This design was run with modified .lib files in place of the original ASAP7 PDK's. Gate delays, capacitances and power were changed (see the excerpt below), so these are not the results of the original ASAP7. The PDK's .lef, .gds and wire RC files are unchanged.

===== config.mk =====
export PLATFORM = asap7
export DESIGN_NAME = sg_monitor_flat
export DESIGN_NICKNAME = d
export VERILOG_FILES = /design/src/rtl/sg_monitor_pkg.sv /design/src/rtl/sg_monitor_if.sv /design/src/rtl/sg_tr_lookup.sv /design/src/rtl/sg_monitor.sv /design/src/flat_wrapper.sv
export SDC_FILE = /design/constraint.sdc
export NUM_CORES = 1
export LEC_CHECK = 0
export ABC_CLOCK_PERIOD_IN_PS = 485
export BC_NLDM_LIB_FILES = /design/modified/asap7sc7p5t_AO_RVT_FF_nldm_211120.lib /design/modified/asap7sc7p5t_INVBUF_RVT_FF_nldm_220122.lib /design/modified/asap7sc7p5t_OA_RVT_FF_nldm_211120.lib /design/modified/asap7sc7p5t_SIMPLE_RVT_FF_nldm_211120.lib /design/modified/asap7sc7p5t_SEQ_RVT_FF_nldm_220123.lib
export BUFFER_PORTS_ARGS = -buffer_cell BUFx2_ASAP7_75t_R
export CORE_UTILIZATION = 30
export CORNER = BC
export DETAILED_ROUTE_END_ITERATION = 16
export GPL_TIMING_DRIVEN = 0
export SKIP_CTS_REPAIR_TIMING = 1
export SLEW_MARGIN = 30
export SYNTH_ARGS = -nofsm -noshare
export SYNTH_HDL_FRONTEND = slang
export SYNTH_SLANG_ARGS = --single-unit
export TNS_END_PERCENT = 1

===== constraint.sdc =====
# times in ps, capacitances in fF
create_clock -name clk -period 485 [get_ports clk]
set_clock_uncertainty 20 [all_clocks]
set_input_delay 97 -clock clk [delete_from_list [all_inputs] [get_ports clk]]
set_output_delay 97 -clock clk [all_outputs]
set_load 0.5 [all_outputs]

===== src/rtl/sg_monitor_pkg.sv =====
// Shared types and helpers for the state-graph conformance monitor.
// tr_entry places one field at its slot when building the packed transition tables.
package sg_monitor_pkg;

    typedef enum logic [2:0] {V_NONE, V_ENA, V_MULTI, V_IN, V_OUT} viol_kind_e;

    localparam logic DIR_FALL = 1'b0;
    localparam logic DIR_RISE = 1'b1;

    // Widest packed table the helper can build; callers truncate to their own width.
    localparam int TBL_MAX_W = 1024;

    function automatic logic [TBL_MAX_W-1:0] tr_entry(input int idx, input int w, input int val);
        logic [TBL_MAX_W-1:0] v;
        logic [TBL_MAX_W-1:0] mask;
        mask = (TBL_MAX_W'(1) << w) - TBL_MAX_W'(1);
        v    = TBL_MAX_W'(val) & mask;
        return v << (idx * w);
    endfunction

endpackage


===== src/rtl/sg_monitor_if.sv =====
// Signal bundle between the observed circuit side and the monitor.
// master drives the sampled signals; slave (the monitor) returns diagnostics.
interface sg_monitor_if #(
    parameter int NSIG  = 4,
    parameter int ENA_W = 4,
    parameter int CNT_W = 8,
    parameter int SW    = 4,
    parameter int XW    = 2
);
    logic [ENA_W-1:0] ena;
    logic [NSIG-1:0]  sig;
    logic             clear;

    logic [SW-1:0]    state;
    logic             viol;
    logic             err_in;
    logic             err_out;
    logic             err_multi;
    logic             err_ena;
    logic [CNT_W-1:0] viol_cnt;
    logic [SW-1:0]    first_state;
    logic [XW-1:0]    first_sig;
    logic             first_dir;
    logic             halted;

    modport master (
        output ena, sig, clear,
        input  state, viol, err_in, err_out, err_multi, err_ena,
               viol_cnt, first_state, first_sig, first_dir, halted
    );

    modport slave (
        input  ena, sig, clear,
        output state, viol, err_in, err_out, err_multi, err_ena,
               viol_cnt, first_state, first_sig, first_dir, halted
    );
endinterface


===== src/rtl/sg_tr_lookup.sv =====
// Combinational search of the transition table for (state, signal, direction).
// Scanning from the top entry down lets the lowest matching entry win.
module sg_tr_lookup #(
    parameter int                   NTRANS  = 32,
    parameter int                   SW      = 4,
    parameter int                   XW      = 2,
    parameter logic [NTRANS*SW-1:0] TR_FROM = '0,
    parameter logic [NTRANS*XW-1:0] TR_SIG  = '0,
    parameter logic [NTRANS-1:0]    TR_DIR  = '0,
    parameter logic [NTRANS*SW-1:0] TR_TO   = '0
) (
    input  logic [SW-1:0] state,
    input  logic [XW-1:0] idx,
    input  logic          dir,
    output logic          hit,
    output logic [SW-1:0] to
);

    always_comb begin
        hit = 1'b0;
        to  = '0;
        for (int t = NTRANS - 1; t >= 0; t--) begin
            if (TR_FROM[t*SW +: SW] == state &&
                TR_SIG[t*XW +: XW] == idx &&
                TR_DIR[t] == dir) begin
                hit = 1'b1;
                to  = TR_TO[t*SW +: SW];
            end
        end
    end

endmodule


===== src/rtl/sg_monitor.sv =====
// State-graph conformance monitor: tracks signal edges against a parameter-table
// graph, classifies illegal edges and keeps sticky diagnostics of the first one.
module sg_monitor
    import sg_monitor_pkg::*;
#(
    parameter int                   NSIG        = 4,
    parameter int                   NSTATE      = 16,
    parameter int                   NTRANS      = 32,
    parameter int                   ENA_W       = 4,
    parameter int                   CNT_W       = 8,
    parameter int                   SW          = (NSTATE > 1) ? $clog2(NSTATE) : 1,
    parameter int                   XW          = (NSIG > 1) ? $clog2(NSIG) : 1,
    parameter int                   INIT_STATE  = 0,
    parameter logic [NSIG-1:0]      INIT_SIG    = '0,
    parameter logic [NSIG-1:0]      INPUT_MASK  = '0,
    parameter logic [NTRANS*SW-1:0] TR_FROM     = '0,
    parameter logic [NTRANS*XW-1:0] TR_SIG      = '0,
    parameter logic [NTRANS-1:0]    TR_DIR      = '0,
    parameter logic [NTRANS*SW-1:0] TR_TO       = '0,
    parameter int                   HALT_ON_ERR = 1
) (
    input  logic        clk,
    input  logic        reset,
    sg_monitor_if.slave mon
);

    logic [NSIG-1:0]  sig_q;
    logic [SW-1:0]    state_q, state_d;
    logic [NSIG-1:0]  edges;
    logic [XW-1:0]    edge_idx;
    logic             edge_dir;
    logic             hit;
    logic [SW-1:0]    hit_to;
    viol_kind_e       kind;
    logic             viol_now;

    logic             viol_q, halted_q, have_first;
    logic             err_in_q, err_out_q, err_multi_q, err_ena_q;
    logic [CNT_W-1:0] cnt_q;
    logic [SW-1:0]    first_state_q;
    logic [XW-1:0]    first_sig_q;
    logic             first_dir_q;

    assign edges = mon.sig ^ sig_q;

    always_comb begin
        edge_idx = '0;
        for (int i = NSIG - 1; i >= 0; i--) begin
            if (edges[i]) edge_idx = XW'(i);
        end
    end

    assign edge_dir = mon.sig[edge_idx] ? DIR_RISE : DIR_FALL;

    sg_tr_lookup #(
        .NTRANS (NTRANS),
        .SW     (SW),
        .XW     (XW),
        .TR_FROM(TR_FROM),
        .TR_SIG (TR_SIG),
        .TR_DIR (TR_DIR),
        .TR_TO  (TR_TO)
    ) u_lookup (
        .state(state_q),
        .idx  (edge_idx),
        .dir  (edge_dir),
        .hit  (hit),
        .to   (hit_to)
    );

    // Classification in priority order: ena shape, then edge count, then table.
    always_comb begin
        kind = V_NONE;
        if (!$onehot0(mon.ena)) begin
            kind = V_ENA;
        end else if ($countones(edges) > 1) begin
            kind = V_MULTI;
        end else if (edges != '0 && !hit) begin
            kind = INPUT_MASK[edge_idx] ? V_IN : V_OUT;
        end
    end

    assign viol_now = (kind != V_NONE) && !halted_q;

    always_comb begin
        state_d = state_q;
        if (!halted_q && kind == V_NONE && edges != '0) state_d = hit_to;
    end

    // sig_q follows sig unconditionally so a bad edge is reported only once.
    always_ff @(posedge clk or negedge reset) begin
        if (!reset) begin
            sig_q   <= INIT_SIG;
            state_q <= SW'(INIT_STATE);
        end else begin
            sig_q   <= mon.sig;
            state_q <= state_d;
        end
    end

    always_ff @(posedge clk or negedge reset) begin
        if (!reset) begin
            viol_q        <= 1'b0;
            halted_q      <= 1'b0;
            have_first    <= 1'b0;
            err_in_q      <= 1'b0;
            err_out_q     <= 1'b0;
            err_multi_q   <= 1'b0;
            err_ena_q     <= 1'b0;
            cnt_q         <= '0;
            first_state_q <= '0;
            first_sig_q   <= '0;
            first_dir_q   <= 1'b0;
        end else begin
            viol_q <= viol_now;
            if (mon.clear) begin
                halted_q      <= 1'b0;
                have_first    <= 1'b0;
                err_in_q      <= 1'b0;
                err_out_q     <= 1'b0;
                err_multi_q   <= 1'b0;
                err_ena_q     <= 1'b0;
                cnt_q         <= '0;
                first_state_q <= '0;
                first_sig_q   <= '0;
                first_dir_q   <= 1'b0;
            end
            // A violation in the clear cycle overrides the clear for its own fields.
            if (viol_now) begin
                case (kind)
                    V_ENA:   err_ena_q   <= 1'b1;
                    V_MULTI: err_multi_q <= 1'b1;
                    V_IN:    err_in_q    <= 1'b1;
                    V_OUT:   err_out_q   <= 1'b1;
                    default: ;
                endcase
                if (mon.clear)   cnt_q <= CNT_W'(1);
                else if (!(&cnt_q)) cnt_q <= cnt_q + CNT_W'(1);
                if (!have_first || mon.clear) begin
                    have_first    <= 1'b1;
                    first_state_q <= state_q;
                    first_sig_q   <= edge_idx;
                    first_dir_q   <= edge_dir;
                end
                if (HALT_ON_ERR != 0) halted_q <= 1'b1;
            end
        end
    end

    assign mon.state       = state_q;
    assign mon.viol        = viol_q;
    assign mon.err_in      = err_in_q;
    assign mon.err_out     = err_out_q;
    assign mon.err_multi   = err_multi_q;
    assign mon.err_ena     = err_ena_q;
    assign mon.viol_cnt    = cnt_q;
    assign mon.first_state = first_state_q;
    assign mon.first_sig   = first_sig_q;
    assign mon.first_dir   = first_dir_q;
    assign mon.halted      = halted_q;

endmodule


===== src/flat_wrapper.sv =====
// flat-port wrapper written by rule: the top's interface ports become plain ports
module sg_monitor_flat import sg_monitor_pkg::*;
#(
    parameter int                   NSIG        = 4,
    parameter int                   NSTATE      = 16,
    parameter int                   NTRANS      = 32,
    parameter int                   ENA_W       = 4,
    parameter int                   CNT_W       = 8,
    parameter int                   SW          = (NSTATE > 1) ? $clog2(NSTATE) : 1,
    parameter int                   XW          = (NSIG > 1) ? $clog2(NSIG) : 1,
    parameter int                   INIT_STATE  = 0,
    parameter logic [NSIG-1:0]      INIT_SIG    = '0,
    parameter logic [NSIG-1:0]      INPUT_MASK  = '0,
    parameter logic [NTRANS*SW-1:0] TR_FROM     = '0,
    parameter logic [NTRANS*XW-1:0] TR_SIG      = '0,
    parameter logic [NTRANS-1:0]    TR_DIR      = '0,
    parameter logic [NTRANS*SW-1:0] TR_TO       = '0,
    parameter int                   HALT_ON_ERR = 1
)
  (clk, reset, mon_ena, mon_sig, mon_clear, mon_state, mon_viol, mon_err_in, mon_err_out, mon_err_multi, mon_err_ena, mon_viol_cnt, mon_first_state, mon_first_sig, mon_first_dir, mon_halted);
  sg_monitor_if #(.NSIG(NSIG), .ENA_W(ENA_W), .CNT_W(CNT_W), .SW(SW), .XW(XW)) mon_i ();
  input  logic clk;
  input  logic reset;
  input wire logic [$bits(mon_i.ena)-1:0] mon_ena;
  input wire logic [$bits(mon_i.sig)-1:0] mon_sig;
  input wire logic [$bits(mon_i.clear)-1:0] mon_clear;
  output wire logic [$bits(mon_i.state)-1:0] mon_state;
  output wire logic [$bits(mon_i.viol)-1:0] mon_viol;
  output wire logic [$bits(mon_i.err_in)-1:0] mon_err_in;
  output wire logic [$bits(mon_i.err_out)-1:0] mon_err_out;
  output wire logic [$bits(mon_i.err_multi)-1:0] mon_err_multi;
  output wire logic [$bits(mon_i.err_ena)-1:0] mon_err_ena;
  output wire logic [$bits(mon_i.viol_cnt)-1:0] mon_viol_cnt;
  output wire logic [$bits(mon_i.first_state)-1:0] mon_first_state;
  output wire logic [$bits(mon_i.first_sig)-1:0] mon_first_sig;
  output wire logic [$bits(mon_i.first_dir)-1:0] mon_first_dir;
  output wire logic [$bits(mon_i.halted)-1:0] mon_halted;
  assign mon_i.ena = mon_ena;
  assign mon_i.sig = mon_sig;
  assign mon_i.clear = mon_clear;
  assign mon_state = mon_i.state;
  assign mon_viol = mon_i.viol;
  assign mon_err_in = mon_i.err_in;
  assign mon_err_out = mon_i.err_out;
  assign mon_err_multi = mon_i.err_multi;
  assign mon_err_ena = mon_i.err_ena;
  assign mon_viol_cnt = mon_i.viol_cnt;
  assign mon_first_state = mon_i.first_state;
  assign mon_first_sig = mon_i.first_sig;
  assign mon_first_dir = mon_i.first_dir;
  assign mon_halted = mon_i.halted;
  sg_monitor #(.NSIG(NSIG), .NSTATE(NSTATE), .NTRANS(NTRANS), .ENA_W(ENA_W), .CNT_W(CNT_W), .SW(SW), .XW(XW), .INIT_STATE(INIT_STATE), .INIT_SIG(INIT_SIG), .INPUT_MASK(INPUT_MASK), .TR_FROM(TR_FROM), .TR_SIG(TR_SIG), .TR_DIR(TR_DIR), .TR_TO(TR_TO), .HALT_ON_ERR(HALT_ON_ERR)) u_core (.clk(clk), .reset(reset), .mon(mon_i));
endmodule

===== asap7_excerpts/config.mk =====
# From asap7/config.mk (excerpt)
# A value set with ?= is a default, which the design's own settings replace.
export DONT_USE_CELLS          = *x1p*_ASAP7* *xp*_ASAP7*
export DONT_USE_CELLS          += SDF* ICG*
export IO_PLACER_H             ?= M4
export IO_PLACER_V             ?= M5
export MIN_ROUTING_LAYER       ?= M2
export MIN_CLK_ROUTING_LAYER   ?= M4
export MAX_ROUTING_LAYER       ?= M7

===== asap7_excerpts/tech.lef =====
# From asap7/lef/asap7_tech_1x_201209.lef (excerpt)
LAYER M1
  TYPE ROUTING ;
  DIRECTION VERTICAL ;
  PITCH 0.036 ;
  WIDTH 0.018 ;
END M1
LAYER M2
  TYPE ROUTING ;
  DIRECTION HORIZONTAL ;
  WIDTH 0.018 ;
  PITCH 0.045 0.036 ;
END M2
LAYER M3
  TYPE ROUTING ;
  DIRECTION VERTICAL ;
  PITCH 0.036 ;
  WIDTH 0.018 ;
END M3
LAYER M4
  TYPE ROUTING ;
  DIRECTION HORIZONTAL ;
  PITCH 0.048 ;
  WIDTH 0.024 ;
END M4
LAYER M5
  TYPE ROUTING ;
  DIRECTION VERTICAL ;
  PITCH 0.048 ;
  WIDTH 0.024 ;
END M5
LAYER M6
  TYPE ROUTING ;
  DIRECTION HORIZONTAL ;
  PITCH 0.064 ;
  WIDTH 0.032 ;
END M6
LAYER M7
  TYPE ROUTING ;
  DIRECTION VERTICAL ;
  PITCH 0.064 ;
  WIDTH 0.032 ;
  TYPE ROUTING ;
  DIRECTION VERTICAL ;
END M7
# From asap7/lef/asap7sc7p5t_28_R_1x_220121a.lef (excerpt)
SITE asap7sc7p5t
  CLASS CORE ;
  SIZE 0.054 BY 0.270 ;
END asap7sc7p5t

===== asap7_excerpts/setRC.tcl =====
# From asap7/setRC.tcl (excerpt)
# kohm/um and fF/um, for estimates until the routed wires are extracted.
set_layer_rc -layer M2 -resistance 4.62311E-02 -capacitance 1.84542E-01
set_layer_rc -layer M3 -resistance 3.63251E-02 -capacitance 1.53955E-01
set_layer_rc -layer M4 -resistance 2.03083E-02 -capacitance 1.89434E-01
set_layer_rc -layer M5 -resistance 1.93005E-02 -capacitance 1.71593E-01
set_layer_rc -layer M6 -resistance 1.18619E-02 -capacitance 1.76146E-01
set_layer_rc -layer M7 -resistance 1.25311E-02 -capacitance 1.47030E-01
set_wire_rc -signal -resistance 3.23151E-02 -capacitance 1.73323E-01
set_wire_rc -clock -resistance 5.13971E-02 -capacitance 1.44549E-01

===== asap7_excerpts/modified/cells.lib =====
/* modified .lib: these are not the original PDK's values */
/* Excerpt of the modified library that the flow read. Cells: for some kinds of gate, the type with
   the most total area after synthesis of run 1. It also covers part of the worst setup path after
   layout of run 1. Some of that path's arcs have their delay table, with only the index points near
   the path's slews and loads. Further tables are examples, with their first few index points only.
   All files have the units and conditions of the first. Everything else is left out. */
/* /design/modified/asap7sc7p5t_AO_RVT_FF_nldm_211120.lib (modified) */
library (asap7sc7p5t_AO_RVT_FF_nldm_211120) {
  delay_model : table_lookup;
  capacitive_load_unit (1,ff);
  leakage_power_unit : "1pW";
  time_unit : "1ps";
  voltage_unit : "1V";
  nom_voltage : 0.77;
  lu_table_template (delay_template_7x7_x1) {
    variable_1 : input_net_transition;
    variable_2 : total_output_net_capacitance;
  }
  power_lut_template (power_template_7x7_x1) {
    variable_1 : input_transition_time;
    variable_2 : total_output_net_capacitance;
  }
  cell (AO21x1_ASAP7_75t_R) {
    area : 0.08748;
    leakage_power () {
      value : 138.606;
    }
    pin (Y) {
      direction : output;
      function : "(A1 * A2) + (B)";
      max_capacitance : 46.08;
      timing () {
        related_pin : "A1";
        timing_sense : positive_unate;
        timing_type : combinational;
        cell_rise (delay_template_7x7_x1) {
          index_1 ("5, 10");
          index_2 ("0.72, 1.44");
          values ( \
            "7.87552, 9.32838", \
            "8.43629, 9.89152" \
          );
        }
      }
      internal_power () {
        related_pin : "B";
        when : "(!A1 * !A2)";
        rise_power (power_template_7x7_x1) {
          index_1 ("5, 10, 20");
          index_2 ("0.72, 1.44, 2.88");
          values ( \
            "0.0884397, 0.0926003, 0.0962085", \
            "0.0841932, 0.0876168, 0.0913514", \
            "0.0817068, 0.0848102, 0.0887543" \
          );
        }
      }
    }
    pin (A1) {
      direction : input;
      capacitance : 0.657208;
    }
    pin (A2) {
      direction : input;
      capacitance : 0.672223;
    }
    pin (B) {
      direction : input;
      capacitance : 0.672531;
    }
  }
}
/* /design/modified/asap7sc7p5t_INVBUF_RVT_FF_nldm_220122.lib (modified) */
library (asap7sc7p5t_INVBUF_RVT_FF_nldm_211120) {
  lu_table_template (delay_template_7x7_x1) {
    variable_1 : input_net_transition;
    variable_2 : total_output_net_capacitance;
  }
  power_lut_template (power_template_7x7_x1) {
    variable_1 : input_transition_time;
    variable_2 : total_output_net_capacitance;
  }
  cell (BUFx2_ASAP7_75t_R) {
    area : 0.0729;
    leakage_power () {
      value : 129.598;
    }
    pin (Y) {
      direction : output;
      function : "A";
      max_capacitance : 92.16;
      timing () {
        related_pin : "A";
        timing_sense : positive_unate;
        timing_type : combinational;
        cell_rise (delay_template_7x7_x1) {
          index_1 ("10, 20, 40, 80");
          index_2 ("1.44, 2.88");
          values ( \
            "14.95, 17.3492", \
            "17.792, 20.1762", \
            "21.6504, 24.1114", \
            "26.6281, 29.2256" \
          );
        }
        cell_fall (delay_template_7x7_x1) {
          index_1 ("10, 20, 40");
          index_2 ("5.76, 11.52");
          values ( \
            "21.8726, 29.09", \
            "25.135, 32.3086", \
            "30.3487, 37.6165" \
          );
        }
      }
    }
    pin (A) {
      direction : input;
      capacitance : 0.68668;
    }
  }
  cell (BUFx3_ASAP7_75t_R) {
    area : 0.08748;
    pin (Y) {
      direction : output;
      function : "A";
      max_capacitance : 92.16;
      timing () {
        related_pin : "A";
        timing_sense : positive_unate;
        timing_type : combinational;
        cell_rise (delay_template_7x7_x1) {
          index_1 ("10, 20");
          index_2 ("5.76, 11.52");
          values ( \
            "18.371, 23.8904", \
            "21.2102, 26.6848" \
          );
        }
      }
    }
    pin (A) {
      direction : input;
      capacitance : 0.82528;
    }
  }
  cell (INVx1_ASAP7_75t_R) {
    area : 0.04374;
    leakage_power () {
      value : 33.2685;
    }
    pin (Y) {
      direction : output;
      function : "!A";
      max_capacitance : 46.08;
      timing () {
        related_pin : "A";
        timing_sense : negative_unate;
        timing_type : combinational;
        cell_rise (delay_template_7x7_x1) {
          index_1 ("10, 20, 40");
          index_2 ("0.72, 1.44, 2.88");
          values ( \
            "6.81146, 9.03558, 12.9658", \
            "8.94693, 11.9012, 16.5565", \
            "11.9301, 15.8478, 22.0839" \
          );
        }
      }
      internal_power () {
        related_pin : "A";
        rise_power (power_template_7x7_x1) {
          index_1 ("5, 10, 20");
          index_2 ("0.72, 1.44, 2.88");
          values ( \
            "0.188898, 0.194547, 0.199183", \
            "0.181876, 0.185276, 0.188718", \
            "0.184329, 0.185658, 0.186766" \
          );
        }
      }
    }
    pin (A) {
      direction : input;
      capacitance : 0.793111;
    }
  }
}
/* /design/modified/asap7sc7p5t_OA_RVT_FF_nldm_211120.lib (modified) */
library (asap7sc7p5t_OA_RVT_FF_nldm_211120) {
  lu_table_template (delay_template_7x7_x1) {
    variable_1 : input_net_transition;
    variable_2 : total_output_net_capacitance;
  }
  cell (OA211x2_ASAP7_75t_R) {
    area : 0.11664;
    leakage_power () {
      value : 184.582;
    }
    pin (Y) {
      direction : output;
      function : "(A1 * B * C) + (A2 * B * C)";
      max_capacitance : 92.16;
      timing () {
        related_pin : "A1";
        timing_sense : positive_unate;
        timing_type : combinational;
        cell_rise (delay_template_7x7_x1) {
          index_1 ("5, 10, 20");
          index_2 ("1.44, 2.88");
          values ( \
            "11.809, 13.5685", \
            "12.675, 14.3762", \
            "14.3424, 16.0848" \
          );
        }
      }
    }
    pin (A1) {
      direction : input;
      capacitance : 0.627753;
    }
    pin (A2) {
      direction : input;
      capacitance : 0.661686;
    }
    pin (B) {
      direction : input;
      capacitance : 0.50694;
    }
    pin (C) {
      direction : input;
      capacitance : 0.518823;
    }
  }
}
/* /design/modified/asap7sc7p5t_SIMPLE_RVT_FF_nldm_211120.lib (modified) */
library (asap7sc7p5t_SIMPLE_RVT_FF_nldm_250407) {
  lu_table_template (delay_template_7x7) {
    variable_1 : input_net_transition;
    variable_2 : total_output_net_capacitance;
  }
  cell (AND2x2_ASAP7_75t_R) {
    area : 0.08748;
    cell_leakage_power : 87.7339;
    leakage_power () {
      value : 87.7339;
    }
    pin (Y) {
      direction : output;
      function : "(A * B)";
      max_capacitance : 92.16;
      timing () {
        related_pin : "A";
        timing_sense : positive_unate;
        timing_type : combinational;
        cell_rise (delay_template_7x7) {
          index_1 ("5, 10, 20");
          index_2 ("1.44, 2.88");
          values ( \
            "8.64928, 10.1303", \
            "9.2266, 10.7062", \
            "10.2569, 11.7444" \
          );
        }
      }
    }
    pin (A) {
      direction : input;
      capacitance : 0.559872;
    }
    pin (B) {
      direction : input;
      capacitance : 0.571241;
    }
  }
  cell (MAJx2_ASAP7_75t_R) {
    area : 0.13122;
    cell_leakage_power : 104.583;
    leakage_power () {
      value : 104.583;
    }
    pin (Y) {
      direction : output;
      function : "(A * B) + (A * C) + (B * C)";
      max_capacitance : 92.16;
      timing () {
        related_pin : "A";
        timing_sense : positive_unate;
        timing_type : combinational;
        cell_rise (delay_template_7x7) {
          index_1 ("5, 10, 20");
          index_2 ("1.44, 2.88, 5.76");
          values ( \
            "13.7316, 15.856, 19.4903", \
            "14.925, 17.0462, 20.6716", \
            "17.2858, 19.4006, 23.0176" \
          );
        }
      }
    }
    pin (A) {
      direction : input;
      capacitance : 0.864717;
    }
    pin (B) {
      direction : input;
      capacitance : 1.63842;
    }
    pin (C) {
      direction : input;
      capacitance : 1.41095;
    }
  }
  cell (NAND2x1_ASAP7_75t_R) {
    area : 0.08748;
    cell_leakage_power : 70.1019;
    leakage_power () {
      value : 70.1019;
    }
    pin (Y) {
      direction : output;
      function : "(!A) + (!B)";
      max_capacitance : 46.08;
      timing () {
        related_pin : "A";
        timing_sense : negative_unate;
        timing_type : combinational;
        cell_rise (delay_template_7x7) {
          index_1 ("5, 10, 20");
          index_2 ("0.72, 1.44");
          values ( \
            "8.06514, 10.1475", \
            "9.76974, 11.8645", \
            "12.7861, 15.2785" \
          );
        }
      }
    }
    pin (A) {
      direction : input;
      capacitance : 1.32715;
    }
    pin (B) {
      direction : input;
      capacitance : 1.32908;
    }
  }
  cell (NOR2x1_ASAP7_75t_R) {
    area : 0.08748;
    cell_leakage_power : 53.2126;
    leakage_power () {
      value : 53.2126;
    }
    pin (Y) {
      direction : output;
      function : "(!A * !B)";
      max_capacitance : 46.08;
      timing () {
        related_pin : "A";
        timing_sense : negative_unate;
        timing_type : combinational;
        cell_rise (delay_template_7x7) {
          index_1 ("5, 10");
          index_2 ("0.72, 1.44");
          values ( \
            "7.2763, 9.30214", \
            "8.58328, 10.6738" \
          );
        }
      }
    }
    pin (A) {
      direction : input;
      capacitance : 1.48164;
    }
    pin (B) {
      direction : input;
      capacitance : 1.5017;
    }
  }
  cell (OR2x2_ASAP7_75t_R) {
    area : 0.08748;
    cell_leakage_power : 89.7112;
    leakage_power () {
      value : 89.7112;
    }
    pin (Y) {
      direction : output;
      function : "(A) + (B)";
      max_capacitance : 92.16;
      timing () {
        related_pin : "A";
        timing_sense : positive_unate;
        timing_type : combinational;
        cell_rise (delay_template_7x7) {
          index_1 ("5, 10, 20");
          index_2 ("1.44, 2.88, 5.76");
          values ( \
            "11.5698, 13.4776, 16.8408", \
            "12.834, 14.7368, 18.1063", \
            "15.2166, 17.1194, 20.4799" \
          );
        }
      }
    }
    pin (A) {
      direction : input;
      capacitance : 0.654496;
    }
    pin (B) {
      direction : input;
      capacitance : 0.652128;
    }
  }
  cell (TIEHIx1_ASAP7_75t_R) {
    area : 0.04374;
    cell_leakage_power : 1.1243;
    leakage_power () {
      value : 1.1243;
    }
    pin (H) {
      direction : output;
      function : "1";
    }
  }
  cell (XNOR2x2_ASAP7_75t_R) {
    area : 0.16038;
    cell_leakage_power : 240.809;
    leakage_power () {
      value : 240.809;
    }
    pin (Y) {
      direction : output;
      function : "(A * B) + (!A * !B)";
      max_capacitance : 92.16;
      timing () {
        related_pin : "A";
        timing_sense : non_unate;
        timing_type : combinational;
        cell_rise (delay_template_7x7) {
          index_1 ("5, 10");
          index_2 ("1.44, 2.88");
          values ( \
            "17.4177, 19.3223", \
            "18.3882, 20.2973" \
          );
        }
      }
    }
    pin (A) {
      direction : input;
      capacitance : 0.974016;
    }
    pin (B) {
      direction : input;
      capacitance : 0.912906;
    }
  }
}
/* /design/modified/asap7sc7p5t_SEQ_RVT_FF_nldm_220123.lib (modified) */
library (asap7sc7p5t_SEQ_RVT_FF_nldm_220123) {
  lu_table_template (delay_template_7x7) {
    variable_1 : input_net_transition;
    variable_2 : total_output_net_capacitance;
  }
  power_lut_template (passive_power_template_7x1) {
    variable_1 : input_transition_time;
  }
  cell (DFFASRHQNx1_ASAP7_75t_R) {
    area : 0.37908;
    leakage_power () {
      value : 181.137;
    }
    pin (QN) {
      direction : output;
      function : "IQN";
      max_capacitance : 46.08;
      timing () {
        related_pin : "CLK";
        timing_sense : non_unate;
        timing_type : rising_edge;
        cell_fall (delay_template_7x7) {
          index_1 ("20, 40, 80");
          index_2 ("0.72, 1.44");
          values ( \
            "34.7283, 38.0578", \
            "38.2559, 41.5826", \
            "42.9419, 46.2646" \
          );
        }
      }
    }
    pin (CLK) {
      direction : input;
      capacitance : 0.568562;
      internal_power () {
        when : "(!D * !RESETN * !SETN * !QN)";
        rise_power (passive_power_template_7x1) {
          index_1 ("5, 10, 20");
          values ( \
            "0.24753, 0.243948, 0.240479" \
          );
        }
      }
    }
    pin (D) {
      direction : input;
      capacitance : 0.704475;
    }
    pin (RESETN) {
      direction : input;
      capacitance : 0.907287;
    }
    pin (SETN) {
      direction : input;
      capacitance : 1.31584;
    }
    ff (IQN,IQNN) {
      clear : "!SETN";
      clocked_on : "CLK";
      next_state : "!D";
      preset : "!RESETN";
    }
  }
}

# results with the modified .lib
Word level (Yosys, flattened, before mapping)

Index checks and enable logic that the tools add are counted.

Bits in registers: 26
Word-level logic and storage cells: 84

Bitwise gates (word level): 2
Reduce and logical (&&, ||, !) cells: 12
Multiplexer cells: 44
Equal/unequal tests: 4
$add $sub $neg: 7
Magnitude comparators: 3

Operators with widths:

| kind                                                           | count |
|---|---|
| adder 32 bit                                                   | 1 |
| greater-than comparator 32 x 2 -> 1 bit, second input constant | 1 |
| two-way mux 8 bit                                              | 4 |
| two-way mux 1 bit                                              | 24 |
| two-way mux 2 bit                                              | 7 |
| two-way mux 3 bit                                              | 4 |
| two-way mux 4 bit                                              | 3 |
| adder 1 x 1 -> 2 bit                                           | 4 |
| adder 8 x 1 -> 8 bit, second input constant                    | 1 |
| AND reduction 8 bit                                            | 1 |
| == test 3 x 2 -> 1 bit, second input constant                  | 2 |
| binary-select mux 1 bit (select 2 bit)                         | 2 |
| nonzero test 4 bit                                             | 1 |
| bitwise XOR 4 bit                                              | 1 |
| adder 3 bit                                                    | 1 |
| == test 3 x 1 -> 1 bit, second input constant                  | 1 |
| == test 3 bit, second input constant                           | 1 |
| <= comparator 3 x 1 -> 1 bit, second input constant            | 1 |
| logical AND 1 bit                                              | 3 |
| logical NOT 1 bit                                              | 3 |
| less-than comparator 2 x 3 -> 1 bit, second input constant     | 1 |
| nonzero test 3 bit                                             | 1 |
| logical NOT 2 bit                                              | 1 |
| nonzero test 2 bit                                             | 1 |
| other kinds (2)                                                | 2 |

Logic depth before layout (Yosys ltp)

Gate-level depths: netlist of run 1.

Depth after elaboration: 19
Depth in mapped cells: 6
Mapped depth without buffers: 5

Cells and area by module

From an unflattened synthesis of run 1, not the netlist that was laid out.

Cells, all modules: 163
Area total of the unflattened synthesis: 23.911 µm²

Modules (own cells, without submodules):

| module       | sequential area each (µm²) | cells an instance | instances | area an instance (µm²) |
|---|---|---|---|---|
| sg_monitor   | 11.372                     | 155               | 1         | 23.241 |
| sg_tr_lookup | 0.000                      | 8                 | 1         | 0.671 |

Least setup slack after synthesis of run 1

OpenSTA, ideal clock, no wires.

Kind: input to register
Start point: input mon_sig[0]
End point: register u_core.cnt_q[6], in the netlist u_core.mon.viol_cnt[6]
Buffers on the path: 1
Path slack: 257.1 ps
Setup time: 12.3 ps
Arrival time: 195.5 ps
Required time: 452.7 ps
Stages on the path: 6
Path through: XOR2x1 > OA211x2 > OA21x2 > BUFx6f > NAND2x1 > OA211x2

Cells in the longest elaborated chain, start to end: 16
Elaborated cells between the ends (all ways): 24
Classes of those cells: 2 x add/sub; 1 x order compare; 12 x mux; 2 x bitwise; 7 x reduce/logical

RTL lines:

| element                                                               | RTL line           | source |
|---|---|---|
| start, declared                                                       | flat_wrapper.sv:25 | `input wire logic [$bits(mon_i.sig)-1:0] mon_sig;` |
| parallel branches: the longest is 11 deep, another holds adder 32 bit | -                  |  |
| two-way mux 3 bit (*)                                                 | sg_monitor.sv:76   | `end else if ($countones(edges) > 1) begin` |
| two-way mux 3 bit (*)                                                 | sg_monitor.sv:74   | `if (!$onehot0(mon.ena)) begin` |
| nonzero test 3 bit (*)                                                | sg_monitor.sv:83   | `assign viol_now = (kind != V_NONE) && !halted_q;` |
| logical AND 1 bit (*)                                                 | sg_monitor.sv:83   |  |
| two-way mux 8 bit (*)                                                 | sg_monitor.sv:129  | `if (viol_now) begin` |
| end signal, assigned                                                  | sg_monitor.sv:138  | `else if (!(&cnt_q)) cnt_q <= cnt_q + CNT_W'(1);` |
| end, declared                                                         | sg_monitor.sv:39   | `logic [CNT_W-1:0] cnt_q;` |

Every way passes the cells marked *. The select of a mux whose other input is x is not followed.
A chain may end at the register's enable or synchronous reset.

Worst setup path in the final report of run 1

Start point: register u_core.halted_q, in the netlist u_core.mon.halted
End point: output mon_halted

RTL lines:

| element                | RTL line           | source |
|---|---|---|
| start, declared        | sg_monitor.sv:37   | `logic viol_q, halted_q, have_first;` |
| start signal, assigned | sg_monitor.sv:104  | `halted_q <= 1'b0;` |
| start signal, assigned | sg_monitor.sv:117  | `halted_q <= 1'b0;` |
| start signal, assigned | sg_monitor.sv:145  | `if (HALT_ON_ERR != 0) halted_q <= 1'b1;` |
| end, declared          | flat_wrapper.sv:37 | `output wire logic [$bits(mon_i.halted)-1:0] mon_halted;` |

No word-level cell between the ends.

Cells and area after synthesis of run 1, for the excerpt's cell types

Cells by type:

| library cell     | count | total area (µm²) |
|---|---|---|
| DFFASRHQNx1      | 26    | 9.856 |
| INVx1            | 25    | 1.094 |
| AO21x1           | 12    | 1.050 |
| NOR2x1           | 9     | 0.787 |
| OA211x2          | 5     | 0.583 |
| AND2x2           | 6     | 0.525 |
| XNOR2x2          | 3     | 0.481 |
| BUFx2            | 6     | 0.437 |
| OR2x2            | 5     | 0.437 |
| NAND2x1          | 4     | 0.350 |
| MAJx2            | 1     | 0.131 |
| BUFx3            | 1     | 0.087 |
| TIEHIx1          | 1     | 0.044 |
| other types (24) | 45    | 5.817 |
| total            | 149   | 21.680 |

Worst setup path after layout of run 1, arc by arc

With extracted wires. A load is pins plus wire; the timer also models wire resistance, so a delay can differ from the table's value at that load.

Kind: register to output
Launch clock arrival: 39.9 ps

Arcs:

| library cell | timing arc | edges        | input wire delay (ps) | slew at the input (ps) | load capacitance (fF) | cell delay (ps) |
|---|---|---|---|---|---|---|
| DFFASRHQNx1  | CLK to QN  | rise to fall | 0.0                   | 35.3                   | 0.70                  | 37.3 |
| BUFx2        | A to Y     | fall to fall | 0.0                   | 11.9                   | 8.31                  | 25.3 |
| INVx1        | A to Y     | fall to rise | 0.2                   | 25.9                   | 1.67                  | 13.8 |
| BUFx3        | A to Y     | rise to rise | 0.1                   | 17.1                   | 9.90                  | 23.7 |
| BUFx2        | A to Y     | rise to rise | 0.5                   | 25.2                   | 0.70                  | 17.6 |

Arrival time: 158.6 ps
Required time: 368.0 ps
Path slack: 209.4 ps

# results with the modified .lib
==> reports/metrics.yaml, run 1 <==
clock_tree:
  clk_latency_ps: 41
  clock_path_buffers: 2
  h-tree-depth: 1
  cts_tree: "built"
  cts_buffers: 3
  cts.clk_slew.worst_paths_ps: 35
  cts_sinks: 26
  cts_root_buf: "BUFx2"
logic_synthesis:
  synth_area_leader_cell: "DFFASRHQNx1"
  synth_top_area_share_pct: 45.5
  yosysWarningCount: 1
  synth_area_leaders: "DFFASRHQNx1 (45%), INVx1 (5.0%), AO21x1 (4.8%)"
  synthCells: 149
  synth_cell_type_count: 37
  synth.ff_latch_count: 26
  syn_area_um2: 21.7
  avgSynthCellArea_um2: 0.146
  yosysSeqAreaShare_pct: 45.5
timing:
  timing.hold.ws_ps: 12.1
  hold_violations: 0
  max-slew-margin-rel_pct: 69.3
  timing.fmax_mhz: 3630
  rsz0062_at_grt: "false"
  worst_slew_pin_slew_ps: 98.4
  setup_ws_ps: 209
  timing.setup.tns_ps: 0
  period_needed_ps: 276
  drv_slew: 0
  finalSetupViolations: 0
  fin_crit_sh_pct: 56.8
global_routing:
  grt_busiest_layer: "M3"
  use_m3_pct: 9.10
  grt_pass1_wl_um: 643
  grt_pass1_vias: 1447
  m4_usage_pct: 2.09
  groute.usage.overall_pct: 4.41
  gr-total-overflow: 0
  grt_util_m2_pct: 9.01
  grt_max_degree: 27
routing:
  route.vias.total: 1547
  drtAntennaViolNets: 0
  via_per_inst: 5.65
  routed_wl_um: 391
  wl_per_cell_um: 1.43
  firstDrtPassIters: 2
  initialDrtViolationCount: 24
  drc: 0
min_path:
  hp-class: "reg2reg"
floorplanning:
  die_y_um: 10.5
  core_um2: 70.5
  start_util_pct: 30.7
  die_width_um: 10.5
  dieArea_um2: 110
  pin_count: 36
  rows: 31
final_layout:
  stdcell_area_um2: 27.4
  finalNetCount: 224
  multi_input_area_um2: 9.65
  n_antenna_cell: 0
  num-fill-cells: 374
  area_delta_synth_final_pct: 26.2
  drive_above_1_share_pct: 36.3
  ff_latch_area_um2: 9.86
run_status:
  status: "complete, no violations"
place:
  portBuffers: 31
  dp.final_hpwl_um: 298
  placed_area_um2: 27.0
  gp_congestion: 0.559
  dp_worst_setup_slack_ps: 228
power_and_ir_drop:
  leakagePower_uw: 0.0162
  ir_drop_v: 0.00181
  finalPower_uw: 222
  p_per_area_nw_per_um2: 8100
critical_path:
  arrival_ps: 159
  worstSetupPathType: "reg2out"
  critPathRequiredTime_ps: 368
  start_kind: "flop"
  crit_family: "buffers and inverters"
  cp-end-kind: "primary output"
  cp_slowest_cell: "DFFASRHQNx1"
  cpPeakStageDelay_ps: 37
  rrSetupSlack_ps: 291
  crit_top_cell: "BUFx2"
  crit_fanout: 10
  path_buf_inv: 4
  crit_chain: "BUFx2 -> INVx1 -> BUFx3 -> BUFx2"
flow_run:
  cap_violations: 0
[through the flow]
step                instances  utilization, %
detailed placement        270            38.3
global route              274            38.8
floorplan                 177               -
global placement          270            38.3
CTS                       274            38.8
finish                    274            38.8
[Yosys cell counts, drive strengths merged]
cell type,n
AOI211,2
XNOR2,3
AOI221,3
AO221,1
AO211,1
OR4,2
BUF,9
NAND2,4
AND5,1
NOR2,9
OAI22,1
AND2,6
AO32,5
AND3,4
MAJ,1
OR2,6
AOI21,1
AND4,3
AO21,12
OR5,3
INV,26
OA21,4
OR3,3
TIELO,1
XOR2,4
OAI21,1
OA211,5
AO33,1
DFFASRHQN,26
TIEHI,1
[layout make-up]
cell class / count / share of cell area [%]
timing repair buffer: 31 / 8.26
tap: 62 / 6.61
buffer: 9 / 3.41
tie: 30 / 4.79
sequential: 26 / 36.0
inverter: 26 / 4.21
multi-input combinational: 86 / 35.3
clock buffer: 4 / 1.44
[where the power goes]
group | internal, uW | total (uW) | switching [uW]
registers | 59.5 | 71.8 | 12.3
logic | 47.1 | 99.6 | 52.5
clock network | 23.4 | 50.2 | 26.8
total | 130 | 222 | 91.6
[cells by family after synthesis]
kind of cell	count (synthesis)	share of synthesized area [%]
buffers and inverters	35	9.62
other	2	0.403
adders and majority gates	1	0.605
DFF	26	45.5
xor gates and xnor gates	7	5.25
AOI/OAI and AO/OA	37	20.7
and+or+nand+nor	41	18.0
[layer usage]
layer	wire [um]	up-vias	part of all wire [%]
M1	-	600	-
M2	147	846	38
M3	190	82	49
M4	37	19	9.5
M5	16	0	4.1
M6	0	0	0
M7	0	-	0
[placed cells by master (no fill, tap or decap), drive strengths merged, types with 5 or more instances in the layout]
| cell | instances |
|---|---|
| AND2 | 6 |
| DFFASRHQN | 26 |
| AO32 | 5 |
| INV | 26 |
| OA211 | 5 |
| AO21 | 12 |
| TIEHI | 26 |
| BUF | 44 |
| NOR2 | 9 |
| OR2 | 6 |
[state kept, by name, summed over array words and instances (netlist names)]
register and count:
u_core.mon.viol 1, u_core.mon.err_ena 1, u_core.mon.first_dir 1, u_core.mon.err_multi 1, u_core.sig_q 4, u_core.mon.viol_cnt 8
u_core.mon.err_in 1, u_core.mon.halted 1, u_core.mon.first_sig 2, u_core.have_first 1, u_core.mon.first_state 4, u_core.mon.err_out 1
[worst paths after layout]
path                                                   from                                to  cells past startpoint
max in group asynchronous                             reset  u_core.mon.viol_cnt[5]$_DFF_PN0_                      1
min reg2reg                    u_core.mon.err_ena$_DFF_PN0_      u_core.mon.err_ena$_DFF_PN0_                      1
max reg2reg                u_core.mon.viol_cnt[1]$_DFF_PN0_  u_core.mon.viol_cnt[0]$_DFF_PN0_                      5
min in group asynchronous                             reset         u_core.sig_q[0]$_DFF_PN0_                      1
max                           u_core.mon.halted$_DFFE_PN0P_                        mon_halted                      4
min                            u_core.mon.err_ena$_DFF_PN0_      u_core.mon.err_ena$_DFF_PN0_                      1
Power figures use the tool's default switching activity.
==> run 2: changes to the inputs <==
Settings changed: ABC_AREA set to 1, ABC_CLOCK_PERIOD_IN_PS 485 to 240.
Clock period 485 ps to 240 ps, I/O delays scaled along.
# results with the modified .lib
==> run 2 against run 1 <==
Hold slack worse by 10 ps. Register-to-register slack worse by 230 ps. Non-clock buffer count is 4 higher. Clock power is 48% higher. Sequential power is 91% higher. Via count is 6.2% lower. Synthesized cell count is 6.7% higher. Critical path type unchanged.
==> reports/metrics.yaml, run 2 <==
routing:
  route.vias.total: 1451  # was 1547
  drtAntennaViolNets: 0  # unchanged
  drc: 0  # unchanged
  firstDrtPassIters: 2  # unchanged
  via_per_inst: 5.00  # was 5.65
  routed_wl_um: 371  # was 391 um
  wl_per_cell_um: 1.28  # was 1.43 um
  initialDrtViolationCount: 21  # was 24
clock_tree:
  cts_sinks: 26  # unchanged
  cts.clk_slew.worst_paths_ps: 35  # about the same
  cts_tree: "built"  # unchanged
  cts_root_buf: "BUFx2"  # unchanged
  cts_buffers: 3  # unchanged
  h-tree-depth: 1  # unchanged
  clock_path_buffers: 2  # unchanged
  clk_latency_ps: 41  # about the same
final_layout:
  largest_reg_flops: 8  # unchanged
  finalNetCount: 241  # was 224
  area_delta_synth_final_pct: 27.7  # was 26.2%
  multi_input_area_um2: 9.91  # was 9.65 um^2
  num-fill-cells: 368  # was 374
  n_antenna_cell: 0  # unchanged
  final_common_cell: "BUFx2"  # unchanged
  ff_latch_area_um2: 9.86  # unchanged
  layout_common_cells: "BUFx2 (46), INVx1 (28), DFFASRHQNx1 (26), TIEHIx1 (26), AND2x2 (24)"  # was BUFx2 (40), DFFASRHQNx1 (26), TIEHIx1 (26)
  drive_above_1_share_pct: 38.6  # was 36.3%
global_routing:
  grt_pass1_wl_um: 628  # was 643 um
  groute.usage.overall_pct: 4.33  # was 4.41%
  grt_max_degree: 27  # unchanged
  grt_pass1_vias: 1424  # was 1447
  gr-total-overflow: 0  # unchanged
floorplanning:
  core_um2: 71.0  # was 70.5 um^2
  start_util_pct: 30.6  # was 30.7%
  die_width_um: 10.5  # about the same
  dieArea_um2: 110  # about the same
  pin_count: 36  # unchanged
  die_y_um: 10.5  # about the same
  rows: 31  # unchanged
timing:
  worst_slew_pin_slew_ps: 95.5  # was 98.4 ps
  timing.fmax_mhz: 4760
  finalSetupViolations: 0  # unchanged
  timing.setup.tns_ps: 0  # unchanged
  setup_ws_ps: 30.1  # was 209 ps
  hold_violations: 0  # unchanged
  rsz0062_at_grt: "false"  # unchanged
  max-slew-margin-rel_pct: 70.2  # was 69.3%
  drv_slew: 0  # unchanged
  period_needed_ps: 210
  fin_crit_sh_pct: 87.5
logic_synthesis:
  synth_xor_area_share_pct: 5.98  # was 5.25%
  yosysMostFrequentCell: "INVx1"  # was DFFASRHQNx1
  synth_comb_area_leader: "simple AND/OR/NAND/NOR gates"  # was compound AO/OA/AOI/OAI gates
  synth.ff_latch_count: 26  # unchanged
  synth_area_leader_cell: "DFFASRHQNx1"  # unchanged
  synth-compound-area-share_pct: 19.4  # was 20.7%
  synth_top_area_share_pct: 45.4  # was 45.5%
  synthAdderAreaFrac_pct: 0  # was 0.605%
  synthArstFlopShare_pct: 100  # unchanged
  syn_area_um2: 21.7  # about the same
  synth_top_flop_cell: "DFFASRHQNx1"  # unchanged
  yosysWarningCount: 1  # unchanged
  synthSimpleGateAreaFrac_pct: 20.3  # was 18.0%
  synth_cell_type_count: 25  # was 37
  synthCells: 159  # was 149
  synth_area_leaders: "DFFASRHQNx1 (45%), AND2x2 (9.7%), INVx1 (5.6%)"  # was DFFASRHQNx1 (45%), INVx1 (5.0%), AO21x1 (4.8%)
  synth_common_cells: "INVx1 (28), DFFASRHQNx1 (26), AND2x2 (24)"  # was DFFASRHQNx1 (26), INVx1 (25), AO21x1 (12)
  yosysSeqAreaShare_pct: 45.4  # was 45.5%
  avgSynthCellArea_um2: 0.137  # was 0.146 um^2
power_and_ir_drop:
  leakagePower_uw: 0.0170  # was 0.0162 uW
  ir_drop_v: 0.00420  # was 0.00181 V
  p_per_area_nw_per_um2: 15100  # was 8100 nW/um^2
critical_path:
  crit_fanout: 6  # was 10
  path_buf_inv: 3  # was 4
  crit_family: "buffers and inverters"  # unchanged
  cpPeakStageDelay_ps: 37  # about the same
  cp-end-kind: "primary output"  # unchanged
  worstSetupPathType: "reg2out"  # unchanged
  crit_chain: "BUFx2 -> INVx1 -> BUFx2"  # was BUFx2 -> INVx1 -> BUFx3 -> BUFx2
  cp_slowest_cell: "DFFASRHQNx1"  # unchanged
  critPathRequiredTime_ps: 172  # was 368 ps
  crit_top_cell: "BUFx2"  # unchanged
  arrival_ps: 142  # was 159 ps
  start_kind: "flop"  # unchanged
place:
  portBuffers: 31  # unchanged
  gp_congestion: 0.538  # was 0.559
  dp.final_hpwl_um: 289  # was 298 um
  dp_worst_setup_slack_ps: 39.7  # was 228 ps
min_path:
  hp-class: "in2async"  # was reg2reg
run_status:
  status: "complete, no violations"  # unchanged
flow_run:
  cap_violations: 0  # unchanged
-- run 2: cell types whose count changed in the layout (fill, tap and decap cells not counted), moves of 4 or more --
cell	change
OA211x2	-5
OAI21x1	+8
AND2x2	+18
BUFx2	+6
OAI22x1	+4
-- run 2: metal layers --
| metal | GRT usage, % | routed length, um |
|---|---|---|
| M2 | 9.00 | 142 |
| M3 | 8.93 | 185 |
| M4 | 2.06 | 30 |
| M5 | 1.11 | 12 |
| M6 | 0 | 0 |
| M7 | 0 | 0 |
-- run 2: cells by family after synthesis --
logic type             after synthesis
other                                2
AND/OR/NAND/NOR                     49
flip-flops                          26
buffers and inverters               37
XOR/XNOR                             8
AO/OA/AOI/OAI                       37
-- run 2: power by group --
| part | switching (uW) | internal [uW] |
|---|---|---|
| Sequential | 18.2 | 119 |
| Clock | 51.9 | 22.6 |
| Combinational | 116 | 90.9 |
-- run 2: worst register-to-register path, stage delays in order, from the launching register on --
cell and delay (ps):
DFFASRHQNx1 47, XOR2x1 23, AND2x2 14, INVx2 6, OAI21x1 9, AO31x2 17, OAI21x1 18, NOR2x1 15
-- run 2: cell type report --
class | instances | share of cell area, %
Tie cell | 30 | 4.73
Buffer | 6 | 1.63
Clock buffer | 3 | 0.789
Tap cell | 62 | 6.52
Timing Repair Buffer | 38 | 9.99
Sequential cell | 26 | 35.5
Multi-Input combinational cell | 94 | 35.8
Inverter | 31 | 5.05
-- run 2: stage by stage --
stage,hold WS (ps),utilization (%),power (uW),cells,instance area [um^2]
floorplan,10.3,-,284,187,22.9
global placement,11.2,38.1,345,280,27.0
detailed placement,11.4,38.1,346,280,27.0
CTS,-13.2,38.4,421,283,27.2
global route,1.11,39.1,439,290,27.7
finish,1.99,39.1,418,290,27.7
-- run 2: path summary, 6_finish.rpt --
kind / startpoint / end / slack [ps] / cells after the start
max: u_core.mon.viol_cnt[7]$_DFF_PN0_ / mon_viol_cnt[7] / 30 / 3
min: reset / u_core.mon.viol_cnt[6]$_DFF_PN0_ / 2 / 1
max reg2reg: u_core.sig_q[0]$_DFF_PN0_ / u_core.mon.first_state[0]$_DFF_PN0_ / 62 / 7
min reg2reg: u_core.mon.first_dir$_DFF_PN0_ / u_core.mon.first_dir$_DFF_PN0_ / 13 / 1
max in group asynchronous: reset / u_core.mon.first_sig[0]$_DFF_PN0_ / 175 / 1
min in group clk: mon_sig[0] / u_core.sig_q[0]$_DFF_PN0_ / 3 / 2
==> run 3: changes to the inputs <==
Settings changed: PLACE_DENSITY set to 0.56.
# results with the modified .lib
==> run 3 against run 2 <==
Design area is 0.89% higher. Largest cell class unchanged. Sequential share of layout area is 0.31 points lower. Critical path type unchanged. Total power is 6.4% higher.
==> reports/metrics.yaml, run 3 (synthesis results as in run 2) <==
run_status:
  status: "complete, no violations"  # unchanged
place:
  placed_area_um2: 27.0  # unchanged
  dp.final_hpwl_um: 290  # was 289 um
  placed_cells: 280  # unchanged
  gp_congestion: 0.538  # about the same
  portBuffers: 31  # unchanged
routing:
  drtAntennaViolNets: 0  # unchanged
  route.vias.total: 1473  # was 1451
  initialDrtViolationCount: 42  # was 21
  firstDrtPassIters: 2  # unchanged
  routed_wl_um: 376  # was 371 um
  wl_per_cell_um: 1.29  # was 1.28 um
  via_per_inst: 5.04  # was 5.00
  drc: 0  # unchanged
global_routing:
  gr-total-overflow: 0  # unchanged
  grt_pass1_vias: 1453  # was 1424
  grt_pass1_wl_um: 631  # was 628 um
  groute.usage.overall_pct: 4.37  # was 4.33%
  grt_max_degree: 27  # unchanged
final_layout:
  drive_above_1_share_pct: 39.1  # was 38.6%
  largest_reg_flops: 8  # unchanged
  finalNetCount: 242  # was 241
  final_common_cell: "BUFx2"  # unchanged
  n_antenna_cell: 0  # unchanged
  num-fill-cells: 389  # was 368
  stdcell_area_um2: 28.0  # was 27.7 um^2
  layout_common_cells: "BUFx2 (47), INVx1 (28), DFFASRHQNx1 (26), TIEHIx1 (26), AND2x2 (24)"  # was BUFx2 (46), INVx1 (28), DFFASRHQNx1 (26), TIEHIx1 (26), AND2x2 (24)
  area_delta_synth_final_pct: 28.9  # was 27.7%
  instances_no_fill: 292  # was 290
timing:
  finalSetupViolations: 0  # unchanged
  worst_slew_pin_slew_ps: 100  # was 95.5 ps
  timing.setup.tns_ps: 0  # unchanged
  hold_violations: 0  # unchanged
  timing.fmax_mhz: 4750  # was 4760 MHz
  drv_slew: 0  # unchanged
  fin_crit_sh_pct: 87.8  # was 87.5%
  rsz0062_at_grt: "false"  # unchanged
  max-slew-margin-rel_pct: 68.6  # was 70.2%
  period_needed_ps: 211  # was 210 ps
critical_path:
  rrSetupSlack_ps: 60  # was 62 ps
  start_kind: "flop"  # unchanged
  crit_top_cell: "BUFx2"  # unchanged
  crit_fanout: 6  # unchanged
  reg2reg_depth: 7  # unchanged
  r2r_end: "u_core.mon.first_state[0]$_DFF_PN0_"  # unchanged
  r2r-start: "u_core.sig_q[0]$_DFF_PN0_"  # unchanged
  path_depth: 3  # unchanged
  crit_family: "buffers and inverters"  # unchanged
  crit_chain: "BUFx2 -> INVx1 -> BUFx2"  # unchanged
  worstSetupPathType: "reg2out"  # unchanged
  cp_slowest_cell: "DFFASRHQNx1"  # unchanged
  cp-end-kind: "primary output"  # unchanged
  path_buf_inv: 3  # unchanged
  critPathRequiredTime_ps: 172  # about the same
  cpPeakStageDelay_ps: 38  # was 37 ps
  arrival_ps: 143  # was 142 ps
clock_tree:
  cts.clk_slew.worst_paths_ps: 36  # was 35 ps
  cts_sinks: 26  # unchanged
  clock_path_buffers: 2  # unchanged
  clk_latency_ps: 42  # was 41 ps
  cts_root_buf: "BUFx2"  # unchanged
  cts_tree: "built"  # unchanged
  cts_buffers: 3  # unchanged
  h-tree-depth: 1  # unchanged
floorplanning:
  pin_count: 36  # unchanged
  start_util_pct: 30.6  # unchanged
  dieArea_um2: 110  # unchanged
  die_y_um: 10.5  # unchanged
  die_width_um: 10.5  # unchanged
  rows: 31  # unchanged
  core_um2: 71.0  # unchanged
flow_run:
  cap_violations: 0  # unchanged
power_and_ir_drop:
  clkPwrFrac_pct: 22.8  # was 17.8%
  seq_power_share_pct: 30.8  # was 32.7%
  swShare_pct: 42.2  # was 44.4%
  p_per_area_nw_per_um2: 15900  # was 15100 nW/um^2
  power.switching_uw: 187  # was 186 uW
  finalPower_uw: 445  # was 418 uW
  p_int_uw: 257  # was 232 uW
  ir_drop_v: 0.00308  # was 0.00420 V
  leakagePower_uw: 0.0173  # was 0.0170 uW
  combPwrFrac_pct: 46.4  # was 49.4%
min_path:
  hp-class: "in2async"  # unchanged
[run 3: worst register-to-register path: cells and delay by family, from the launching register on]
kind	cells	stage delay (ps)
AOI/OAI and AO/OA	3	45
xor gates and xnor gates	1	23
buffers and inverters	1	6
DFF	1	48
and+or+nand+nor	2	27
[run 3: worst max-delay path by stage]
stage	start	endpoint
after global placement	mon_sig[2]	u_core.mon.first_state[3]$_DFF_PN0_
after detailed placement	mon_sig[2]	u_core.mon.first_state[3]$_DFF_PN0_
after CTS	u_core.mon.viol_cnt[7]$_DFF_PN0_	mon_viol_cnt[7]
final	u_core.mon.viol_cnt[7]$_DFF_PN0_	mon_viol_cnt[7]
after global routing	u_core.mon.viol_cnt[7]$_DFF_PN0_	mon_viol_cnt[7]
after floorplan	mon_sig[2]	u_core.mon.first_state[0]$_DFF_PN0_
[run 3: metrics by stage]
step / hold WS [ps] / util (%) / setup slack [ps]
3_3_place_gp: 11.1 / 38.1 / 39.5
5_1_grt: 3.92 / 39.4 / 22.6
3_5_place_dp: 11.4 / 38.1 / 39.2
2_1_floorplan: 10.3 / - / 65.5
4_1_cts: -15.8 / 38.6 / 27.6
6_report: 2.05 / 39.4 / 29.4
[run 3: cell type report]
type / count / area [um^2] / share of cell area (%)
multi-input combinational: 94 / 9.91 / 35.4
tie: 30 / 1.31 / 4.69
buffer: 6 / 0.452 / 1.62
clock buffer: 4 / 0.394 / 1.41
tap: 62 / 1.81 / 6.46
sequential: 26 / 9.86 / 35.2
inverter: 31 / 1.40 / 5.00
timing repair buffer: 39 / 2.84 / 10.2
[run 3: power groups by stage]
stage | Combinational, uW | Clock (uW) | Sequential (uW)
global route | 220 | 108 | 139
finish | 206 | 101 | 137
floorplan | 147 | 0 | 138
detailed placement | 206 | 0 | 140
global placement | 206 | 0 | 140
CTS | 206 | 105 | 137
[run 3: layer usage]
metal  share of wire, %  track usage (%)  wire length (um)
M7                    0                0                 0
M6                    0                0                 0
M5                  3.5             1.19                13
M4                  5.3             1.95                20
M3                   50             9.01               188
M2                   41             9.15               154
